==> config.mk <==
export PLATFORM = asap7
export DESIGN_NAME = sfifo_wr_arb_flat
export DESIGN_NICKNAME = d
export VERILOG_FILES = /design/src/rtl/sfifo_pkg.sv /design/src/rtl/sfifo_wr_arb_if.sv /design/src/rtl/rr_pick.sv /design/src/rtl/sfifo_wr_arb.sv /design/src/flat_wrapper.sv
export SDC_FILE = /design/constraint.sdc
export NUM_CORES = 1
export LEC_CHECK = 0
export ABC_AREA = 1
export ABC_CLOCK_PERIOD_IN_PS = 170
export BUFFER_PORTS_ARGS = -buffer_cell BUFx2_ASAP7_75t_R
export CAP_MARGIN = 5
export CELL_PAD_IN_SITES_DETAIL_PLACEMENT = 1
export CELL_PAD_IN_SITES_GLOBAL_PLACEMENT = 1
export CORE_MARGIN = 1.2
export CORE_UTILIZATION = 25
export CORNER = BC
export DETAILED_ROUTE_END_ITERATION = 7
export PLACE_DENSITY = 0.63
export SETUP_SLACK_MARGIN = 30.0
export SLEW_MARGIN = 0
export SYNTH_ARGS = -nofsm -noshare
export SYNTH_HDL_FRONTEND = slang
export SYNTH_SLANG_ARGS = --single-unit
export TNS_END_PERCENT = 10
==> constraint.sdc <==
# times in ps, capacitances in fF
create_clock -name clk -period 170 [get_ports clk]
set_input_delay 34 -clock clk [delete_from_list [all_inputs] [get_ports clk]]
set_output_delay 34 -clock clk [all_outputs]
set_load 10 [all_outputs]
==> src/rtl/sfifo_pkg.sv <==
// Shared types and defaults for the sfifo write-port arbiter slice.
package sfifo_pkg;

  // Arbiter FSM: waiting for a requester, or a requester owns the port.
  typedef enum logic [0:0] {
    ARB_IDLE,
    ARB_OWN
  } arb_state_t;

  localparam int unsigned SFIFO_W_DEFAULT = 8;

endpackage

==> src/rtl/sfifo_wr_arb_if.sv <==
// Producer-side handshake plus sfifo write-port signals of the arbiter.
interface sfifo_wr_arb_if #(
  parameter int unsigned W = sfifo_pkg::SFIFO_W_DEFAULT,
  parameter int unsigned N = 4
);
  localparam int unsigned IdxW = $clog2(N);

  logic [N-1:0]    req_valid;
  logic [N*W-1:0]  req_data;
  logic [N-1:0]    req_ready;
  logic            fifo_full;
  logic            fifo_wr;
  logic [W-1:0]    fifo_wr_data;
  logic [IdxW-1:0] grant_id;
  logic            busy;

  // Producers and the sfifo side.
  modport master (
    output req_valid, req_data, fifo_full,
    input  req_ready, fifo_wr, fifo_wr_data, grant_id, busy
  );

  // The arbiter.
  modport slave (
    input  req_valid, req_data, fifo_full,
    output req_ready, fifo_wr, fifo_wr_data, grant_id, busy
  );

endinterface

==> src/rtl/rr_pick.sv <==
// Combinational round-robin picker: first set request strictly after last_i, wrapping.
module rr_pick #(
  parameter int unsigned N = 4,
  localparam int unsigned IdxW = $clog2(N)
) (
  input  logic [N-1:0]    req_i,
  input  logic [IdxW-1:0] last_i,
  output logic            found_o,
  output logic [IdxW-1:0] idx_o
);

  logic [IdxW-1:0] cand;

  // Scan last_i+1 .. last_i+N (mod N); the first hit wins.
  always_comb begin
    found_o = 1'b0;
    idx_o   = '0;
    cand    = '0;
    for (int unsigned k = 1; k <= N; k++) begin
      cand = IdxW'((32'(last_i) + k) % N);
      if (!found_o && req_i[cand]) begin
        found_o = 1'b1;
        idx_o   = cand;
      end
    end
  end

endmodule

==> src/rtl/sfifo_wr_arb.sv <==
// Round-robin arbiter sharing one sfifo write port among N valid/ready producers,
// with each grant limited to MAX_BURST beats and one idle cycle per grant release.
module sfifo_wr_arb
  import sfifo_pkg::*;
#(
  parameter int unsigned W         = SFIFO_W_DEFAULT,
  parameter int unsigned N         = 4,
  parameter int unsigned MAX_BURST = 4
) (
  input logic           clk,
  input logic           rst,
  sfifo_wr_arb_if.slave bus
);
  localparam int unsigned   IdxW   = $clog2(N);
  localparam int unsigned   BcW    = $clog2(MAX_BURST + 1);
  localparam logic [BcW-1:0] BcLast = BcW'(MAX_BURST - 1);

  arb_state_t      state_q, state_d;
  logic [IdxW-1:0] owner_q, owner_d;
  logic [IdxW-1:0] last_owner_q, last_owner_d;
  logic [BcW-1:0]  beat_cnt_q, beat_cnt_d;

  logic            pick_found;
  logic [IdxW-1:0] pick_idx;
  logic            own;
  logic            owner_valid;
  logic            xfer;

  rr_pick #(
    .N(N)
  ) u_rr_pick (
    .req_i   (bus.req_valid),
    .last_i  (last_owner_q),
    .found_o (pick_found),
    .idx_o   (pick_idx)
  );

  // Handshake decode; reset masks everything so an in-flight beat is never written.
  always_comb begin
    own         = (state_q == ARB_OWN);
    owner_valid = bus.req_valid[owner_q];
    xfer        = own & owner_valid & ~bus.fifo_full & ~rst;

    bus.req_ready = '0;
    if (xfer) bus.req_ready[owner_q] = 1'b1;
    bus.fifo_wr      = xfer;
    bus.fifo_wr_data = (own && !rst) ? bus.req_data[owner_q*W +: W] : '0;
    bus.grant_id     = rst ? '0 : owner_q;
    bus.busy         = own & ~rst;
  end

  // Next state: grant on any request, release on burst end or dropped valid; full only stalls.
  always_comb begin
    state_d      = state_q;
    owner_d      = owner_q;
    last_owner_d = last_owner_q;
    beat_cnt_d   = beat_cnt_q;
    unique case (state_q)
      ARB_IDLE: begin
        if (pick_found) begin
          owner_d      = pick_idx;
          last_owner_d = pick_idx;
          beat_cnt_d   = '0;
          state_d      = ARB_OWN;
        end
      end
      ARB_OWN: begin
        if (!owner_valid) begin
          state_d = ARB_IDLE;
        end else if (xfer) begin
          beat_cnt_d = beat_cnt_q + BcW'(1);
          if (beat_cnt_q == BcLast) state_d = ARB_IDLE;
        end
      end
      default: state_d = ARB_IDLE;
    endcase
  end

  // State registers; last_owner resets to N-1 so requester 0 is favoured first.
  always_ff @(posedge clk) begin
    if (rst) begin
      state_q      <= ARB_IDLE;
      owner_q      <= '0;
      last_owner_q <= IdxW'(N - 1);
      beat_cnt_q   <= '0;
    end else begin
      state_q      <= state_d;
      owner_q      <= owner_d;
      last_owner_q <= last_owner_d;
      beat_cnt_q   <= beat_cnt_d;
    end
  end

endmodule

==> src/flat_wrapper.sv <==
// flat-port wrapper written by rule: the top's interface ports become plain ports
module sfifo_wr_arb_flat import sfifo_pkg::*;
#(
  parameter int unsigned W         = SFIFO_W_DEFAULT,
  parameter int unsigned N         = 4,
  parameter int unsigned MAX_BURST = 4
)
  (clk, rst, bus_req_valid, bus_req_data, bus_fifo_full, bus_req_ready, bus_fifo_wr, bus_fifo_wr_data, bus_grant_id, bus_busy);
  sfifo_wr_arb_if #(.W(W), .N(N)) bus_i ();
  input logic clk;
  input logic rst;
  input wire logic [$bits(bus_i.req_valid)-1:0] bus_req_valid;
  input wire logic [$bits(bus_i.req_data)-1:0] bus_req_data;
  input wire logic [$bits(bus_i.fifo_full)-1:0] bus_fifo_full;
  output wire logic [$bits(bus_i.req_ready)-1:0] bus_req_ready;
  output wire logic [$bits(bus_i.fifo_wr)-1:0] bus_fifo_wr;
  output wire logic [$bits(bus_i.fifo_wr_data)-1:0] bus_fifo_wr_data;
  output wire logic [$bits(bus_i.grant_id)-1:0] bus_grant_id;
  output wire logic [$bits(bus_i.busy)-1:0] bus_busy;
  assign bus_i.req_valid = bus_req_valid;
  assign bus_i.req_data = bus_req_data;
  assign bus_i.fifo_full = bus_fifo_full;
  assign bus_req_ready = bus_i.req_ready;
  assign bus_fifo_wr = bus_i.fifo_wr;
  assign bus_fifo_wr_data = bus_i.fifo_wr_data;
  assign bus_grant_id = bus_i.grant_id;
  assign bus_busy = bus_i.busy;
  sfifo_wr_arb #(.W(W), .N(N), .MAX_BURST(MAX_BURST)) u_core (.clk(clk), .rst(rst), .bus(bus_i));
endmodule
==> results.txt, run 1 <==
Input and output buffers added on the ports amount to 54. For the signal arrival time at the worst endpoint, the log shows 183 ps. On the worst path, the slowest cell contributes a delay of 49 ps. In the global route stage, overall resource usage came out at 5.94%. Walking the worst path, the cells encountered are BUFx3, NOR2x2, AOI22x1, AO21x2, INVx5, AND2x4, BUFx12f.

After floorplanning, the core was divided into 28 placement rows. Detailed routing inserted a total of 1544 vias. Worst min-delay path class: in2reg.

The total leakage power was 0.0191 uW. The logic gate share of total power was 82.5%; the average wire per standard cell was 1.77 um. For this run, the top clock speed supported by timing is 4.60 GHz.

The area fraction of the dominant cell type after synthesis works out to 15.7%. No sink is reached through more buffers than the 2 on the longest clock path. The initial core utilization was 25.7%; the floorplan die height was 10.1 um. Setup repair after global routing could not meet its margin everywhere. The area after detailed placement came out at 23.5 um2. The flow ran to the end, but the final reports show violations. On the final layout, the worst clock skew is 2.21 ps. Setup violations remaining at the end of the flow were counted as 22.

The switching share of power was 48.6%; the register area share after synthesis was 15.7%. Averaged over all synthesized cells, the footprint is 0.116 um2. The proportion of register bits with asynchronous set or reset after synthesis is 0%, and the net count after synthesis is 167. In the final layout, the share of cells above drive strength 1 is 62.6%. Cell type group with the largest total delay on the critical path: flip-flops. Once detail routing completed, the nets flagged for antenna violations numbered 0. The later pin in the worst-skew pair is clocked with a latency of 28 ps. Synthesis handed over a netlist of 128 instances. The length of the first detailed-routing pass in iterations came out at 1.

Of all nets on the critical path, the largest fanout is 6. The detailed-route wire length is 487 um. For the worst setup path, the data required time is 136 ps.

The cell sitting at the root of the clock tree is a BUFx2. The post-route cell area was 26.2 um2. The internal portion of the total power is 565 uW. The number of global-route vias before repair was 1591; the H-tree level count was 1. The biggest area contributor in the post-synthesis netlist is DFFHQNx1. Dividing total power by cell area gives a power density of 42000 nW/um2. The wire-length estimate of the detail-placed layout is 411 um.

The critical path starts at u_core.owner_q[0]. Number of buffers created by CTS: 3. The logs give 14.9 um2 for the synthesized cell area and 0 for the leftover overflow at the end of global routing.

After detailed routing, the number of vias per cell comes to 5.61. The number of hold violations in the final report was 0; the worst hold slack was 35.6 ps. Counting every sink on the clock net gives 8. Routability-driven placement finished with a final weighted congestion of 0.495.

Counting flops and latches in the post-synthesis netlist gives 8. For the global-route wire length before repair, the log shows 786 um. The maximum resistive drop on vdd is 7.16 mV, and the headroom to the max-slew limit is 84.2%. The clock period minus worst slack is 217 ps. By startpoint and endpoint, the worst setup path is classified as reg2out. The final reports fail on setup timing. For the detailed-route DRC error count, the log shows 0.

Per report_power, the clock group accounts for 5.1% of the total. The startpoint identified for the worst hold timing path is rst. The slowest stage of the critical path is the DFFHQNx2 cell. The clock-pin transition on the worst setup and hold timing paths works out to 13 ps.

For the total die area, the log shows 102 um2. TritonCTS built the clock tree. From synthesis to final layout, the design area changed by 76.0%.

For the setup slack after layout, the log shows -47.5 ps. The actual slew at the worst max-slew pin came out at 50.5 ps. The critical path contains buffers and inverters numbering 3 combined.

The max-slew violation total from the final report was 0; the switching power of the nets was 535 uW. The number of max-cap violations is 0. The run gives 259 as the net count of the finished layout. Critical path capture point type: an output port.

The startpoint type of the worst setup path was a flop. In the synthesized netlist the dominant register cell turns out to be DFFHQNx1. Sorting the synthesized cells by area gives the leading types as DFFHQNx1, AO22x1, AOI21x1. Pin placement for this block handled 55 I/O pins.

Yosys synthesis warning count: 1. Entering global routing, the biggest net connects 11 pins. The repair_antennas step left the layout with diodes totalling 0. The tools report the startpoint of the worst register-to-register path as u_core.last_owner_q[0]. The sequential share of power came out at 12.4%. In this run, distinct cell masters in the synthesized netlist total 23. The ratio of final minimum period to clock period was 128%; the core region area was 58.0 um2.

In this run the horizontal extent of the chip is 10.1 um. The starting DRC count in detailed routing was 0.
-- repair_timing --
item                       4_1_cts  5_1_grt
gates cloned                     0        0
setup endpoints to repair       24       24
hold buffers                     0        0
gates resized for setup         53        2
setup buffers                    3        2
pin swaps                        9        3
-- flip-flops by register name (all words and copies together) (netlist names) --
register and flops:
u_core.beat_cnt_q 3, u_core.own 1, u_core.owner_q 2, u_core.last_owner_q 2
-- through the flow --
stage                     setup slack [ps]  utilization [%]  power [uW]  TNS [ps]  instances
after floorplan                      -24.1                -         736      -195        128
after global placement               -22.7             40.5         955      -376        266
after detailed placement             -25.8             40.5         967      -431        266
after CTS                            -49.4             44.6        1090      -687        273
after global routing                 -54.2             45.2        1150      -810        275
final                                -47.5             45.2        1100      -669        275
-- routing by layer --
metal / part of all wire (%) / wire [um] / up-vias / global-route usage, %
M4: 9.4 / 46 / 15 / 1.65
M3: 49 / 237 / 73 / 12.6
M7: 0 / 0 / - / 0
M1: - / - / 620 / -
M5: 4.7 / 23 / 0 / 2.01
M2: 37 / 180 / 836 / 12.3
M6: 0 / 0 / 0 / 0
-- cell families (layout without fill, tap and decap cells) --
| kind of cell | Yosys count | after routing | synth area share (%) |
|---|---|---|---|
| buffers and inverters | 19 | 110 | 7.74 |
| XOR/XNOR | 2 | 2 | 2.15 |
| AND/OR/NAND/NOR | 47 | 47 | 33.8 |
| flip-flops | 8 | 8 | 15.7 |
| AO/OA/AOI/OAI | 52 | 52 | 40.6 |
-- path summary, 6_finish.rpt --
check / cells after the start / endpoint / slack, ps
max: 7 / bus_req_ready[1] / -47
min: 3 / u_core.own / 36
max reg2reg: 9 / u_core.beat_cnt_q[2] / -19
min reg2reg: 2 / u_core.beat_cnt_q[0] / 53
-- Yosys cell counts (3+ instances only) --
| cell type | count |
|---|---|
| OAI21x1 | 6 |
| NAND2x2 | 9 |
| AOI21x1 | 13 |
| NAND2x1 | 12 |
| AO22x1 | 16 |
| NOR2x1 | 12 |
| OA21x2 | 9 |
| INVx2 | 3 |
| DFFHQNx1 | 8 |
| AO21x1 | 6 |
| INVx1 | 13 |
| AND2x2 | 5 |
-- cell usage in the layout (no fill, tap or decap) --
cell type	Yosys	layout
NAND2x1	12	12
DFFHQNx2	0	2
AO21x1	6	5
AOI21x1	13	13
NAND2x2	9	9
NOR3x1	1	1
DFFHQNx1	8	6
BUFx12f	1	5
BUFx6f	0	16
NOR2x2	2	7
AO21x2	0	1
OR2x2	2	2
INVx1	13	11
AND3x1	1	1
INVx3	1	1
NAND3x1	2	2
INVx5	0	1
BUFx2	1	43
AND2x4	1	6
AO22x1	16	16
NOR2x1	12	7
OAI21x1	6	6
OA21x2	9	9
AOI22x1	2	2
BUFx3	0	29
XOR2x2	2	2
INVx2	3	4
-- power by group through the flow --
| stage | clock network [uW] | logic [uW] | registers, uW |
|---|---|---|---|
| floorplan | 0 | 587 | 149 |
| global placement | 0 | 809 | 146 |
| detailed placement | 0 | 820 | 147 |
| CTS | 57.3 | 888 | 144 |
| global route | 60.1 | 949 | 138 |
| finish | 56.4 | 907 | 137 |
-- cell type report --
type | count | area [um2]
inverters | 17 | 0.889
flip-flops and latches | 8 | 2.36
well taps | 56 | 1.63
fillers | 396 | 31.8
clock buffers | 4 | 0.292
repair buffers | 89 | 9.03
multi-input cells | 101 | 12.0
-- worst register-to-register path, delay by kind of cell (launching register included) --
| family | cells | stage delay (ps) |
|---|---|---|
| AO/OA/AOI/OAI | 2 | 33 |
| buffers and inverters | 2 | 28 |
| flip-flops | 1 | 46 |
| AND/OR/NAND/NOR | 5 | 71 |
Note: power is estimated with default switching activity, not from simulation.
==> run 2, diff against run 1 <==
SKIP_LAST_GASP = 1   (was default)
==> run 2 against run 1 <==
Against the previous run: power down 4.7%; global-route usage down 0.21 points; the run still ends with setup timing unresolved; via count down 5.7%; non-clock buffer count down 2; register-to-register slack about the same; routed wire length down 4.9%; first-iteration DRC count up 2; critical path type unchanged; critical path depth down 1; final cell count down 0.73%; clock power about the same; combinational power down 6.4%; hold slack worse by 0.72 ps.
==> results.txt, run 2 (synthesized netlist as in run 1, its figures left out) <==
The number of sinks driven by the clock tree came out at 8. For the timing-limited maximum frequency, the log shows 4.58 GHz. The tool flagged a number of max-cap violations equal to 0. Worst-case hold path end point: u_core.own. The floorplan die height works out to 10.1 um. The global-route wire length before repair was 759 um; the M2 track demand over resource in global routing was 12.0%.

For the leftover overflow at the end of global routing, the log shows 0. The category of the critical setup timing path was reg2out. The total number of placement rows is 28, and the number of hold violations in the final report is 0.

The tools report the maximum resistive drop on vdd as 6.86 mV. For the overall fraction of global-route tracks in use, the log shows 5.73%. Headroom to the max-slew limit: 84.4%. 55 I/O pins were placed. For this configuration, the core starts out at a cell density of 25.7%.

TritonCTS built the clock tree. The net count of the finished layout is 257. The tools report the storage element area as 2.36 um2.

Counting I/O delays and the setup requirement, the final critical path takes 219 ps. The top cell types in the final layout, fill and taps aside, are BUFx2, BUFx3, AO22x1. The ratio of final minimum period to clock period came out at 129%.

For the worst setup path, the data required time is 136 ps. The startpoint of the worst register-to-register path was u_core.last_owner_q[0]. The most common library cell in the layout ignoring fill and taps is BUFx2. Ranked by flip-flop count, first place goes to u_core.beat_cnt_q. The hold buffer count at CTS was 0. The worst min-delay path class was in2reg.

The post-route netlist has 61.8% of its cells at a drive strength greater than 1. The design draws 1050 uW. The area growth from synthesis to layout is 66.5%. Entering global routing, the biggest net connects 11 pins.

In the routed design, unresolved DRC markers number 0. The startpoint identified for the worst hold timing path is rst. Setup violations remaining at the end of the flow were counted as 23. For the number of filler instances in the final layout, the log shows 401.

From left edge to right edge, the die measures 10.1 um. Data on the critical path arrives at its endpoint at 185 ps. At the pin with the least slew margin, the transition time is 50.0 ps. At the later pin of the worst-skew pair, clock insertion delay measures 28 ps. The largest registers in the layout are u_core.beat_cnt_q (3), u_core.last_owner_q (2), u_core.owner_q (2).

The congestion estimate from routability-driven global placement came to 0.495. In this run the deepest clock path goes through 2 buffers. The layer flagged by global routing as most heavily used is M3.

The worst hold path was traced through 3 stages. The region available for standard cell placement spans 58.0 um2. The root buffer cell chosen for the clock tree is BUFx2. The checks that failed: setup timing.

The length of the first detailed-routing pass in iterations is 2. In the global route stage, M4 resource usage came out at 1.53%. The critical path capture point type is an output port. The multi-input combinational cells in the finished layout cover a total of 11.9 um2. Number of global-route vias before repair: 1567. In the global route stage, M3 resource usage came out at 12.1%. 0 antenna diodes ended up in the layout. The average wire per standard cell is 1.70 um. For this design the static power due to leakage is 0.0169 uW. The setup skew after layout is 2.09 ps. The detailed router placed 1456 vias in this run.

The tools report the worst flop-to-flop path endpoint as u_core.beat_cnt_q[2]. The tools report the setup slack after layout as -48.5 ps. The tools report the startpoint type of the worst setup path as a flop. Across all register-to-register paths, the minimum setup slack is -19 ps. Dividing total power by cell area gives a power density of 42300 nW/um2.

The half-perimeter wire length of the detailed placement result was 411 um; the count of buffers from port buffering was 54. For this block, the routed nets add up to 463 um of wire. The H-tree level count was 1; the clock-pin transition on the worst setup and hold timing paths was 13 ps. The ratio of routed vias to standard cells was 5.33. TritonCTS created 3 clock buffers. The flip-flop count of the largest register, all copies and words added was 3. Once detail routing completed, the nets flagged for antenna violations numbered 0. In this run the worst path has a maximum fanout of 9. Setup repair after global routing could not meet its margin everywhere. The run gives 0 as the max-slew violation total from the final report. The die covers 102 um2. OpenSTA, run right after detailed placement, puts the worst setup slack at -25.8 ps.

The flow ran to the end, but the final reports show violations. The number of cells on the worst reg-to-reg path is 9. The starting DRC count in detailed routing came out at 2.
[run 2: cell types whose count changed in the layout (fill, tap and decap cells not counted)]
cell / before / now
BUFx6f: 16 / 8
BUFx12f: 5 / 1
NOR2x2: 7 / 6
NOR2x1: 7 / 8
BUFx3: 29 / 35
BUFx4f: 0 / 1
BUFx2: 43 / 46
[run 2: worst max-delay path, stage by stage, from the launching register on]
cell,delay (ps)
DFFHQNx2,56
INVx2,14
NOR2x2,11
BUFx6f,16
AO22x1,19
OA21x2,17
BUFx3,20
[run 2: how the worst max path moves through the flow]
stage	startpoint	end	slack, ps	cells past startpoint
global placement	u_core.owner_q[1]	bus_fifo_wr_data[4]	-23	6
detailed placement	u_core.owner_q[1]	bus_req_ready[1]	-26	7
floorplan	u_core.owner_q[1]	bus_req_ready[0]	-24	6
global route	u_core.owner_q[0]	bus_req_ready[1]	-55	7
CTS	u_core.owner_q[0]	bus_req_ready[1]	-49	7
finish	u_core.owner_q[0]	bus_fifo_wr_data[5]	-49	6
[run 2: metal layers]
metal / up-vias / wire length [um]
M1: 616 / -
M2: 761 / 174
M3: 64 / 223
M4: 15 / 41
M5: 0 / 23
M6: 0 / 0
M7: - / 0
[run 2: layout make-up]
| cell class | count | area share (%) |
|---|---|---|
| multi-input combinational | 101 | 48.2 |
| timing repair buffer | 87 | 30.9 |
| sequential | 8 | 9.53 |
| tap | 56 | 6.59 |
| inverter | 17 | 3.59 |
| clock buffer | 4 | 1.18 |
[run 2: repair_timing]
| item | in CTS | in global routing |
|---|---|---|
| setup buffers | 3 | 0 |
| gates resized for setup | 22 | 3 |
| setup endpoints to repair | 24 | 24 |
| cloned | 0 | 0 |
| pin swaps | 1 | 2 |
[run 2: metrics by stage]
stage / hold slack, ps / TNS [ps] / cell area, um2 / util, % / cells
after global placement: 50.7 / -376 / 23.5 / 40.5 / 266
after floorplan: 49.7 / -195 / 15.5 / - / 128
after global routing: 35.3 / -877 / 24.8 / 42.8 / 273
after detailed placement: 52.1 / -431 / 23.5 / 40.5 / 266
after CTS: 35.1 / -737 / 24.6 / 42.5 / 273
final: 34.8 / -724 / 24.8 / 42.8 / 273
[run 2: power by group]
part / switching [uW] / leakage (uW) / total, uW / internal (uW)
clock network: 25.3 / 0.000174 / 56.3 / 31.0
logic: 463 / 0.0154 / 849 / 386
registers: 32.9 / 0.00134 / 143 / 110
total: 522 / 0.0169 / 1050 / 527
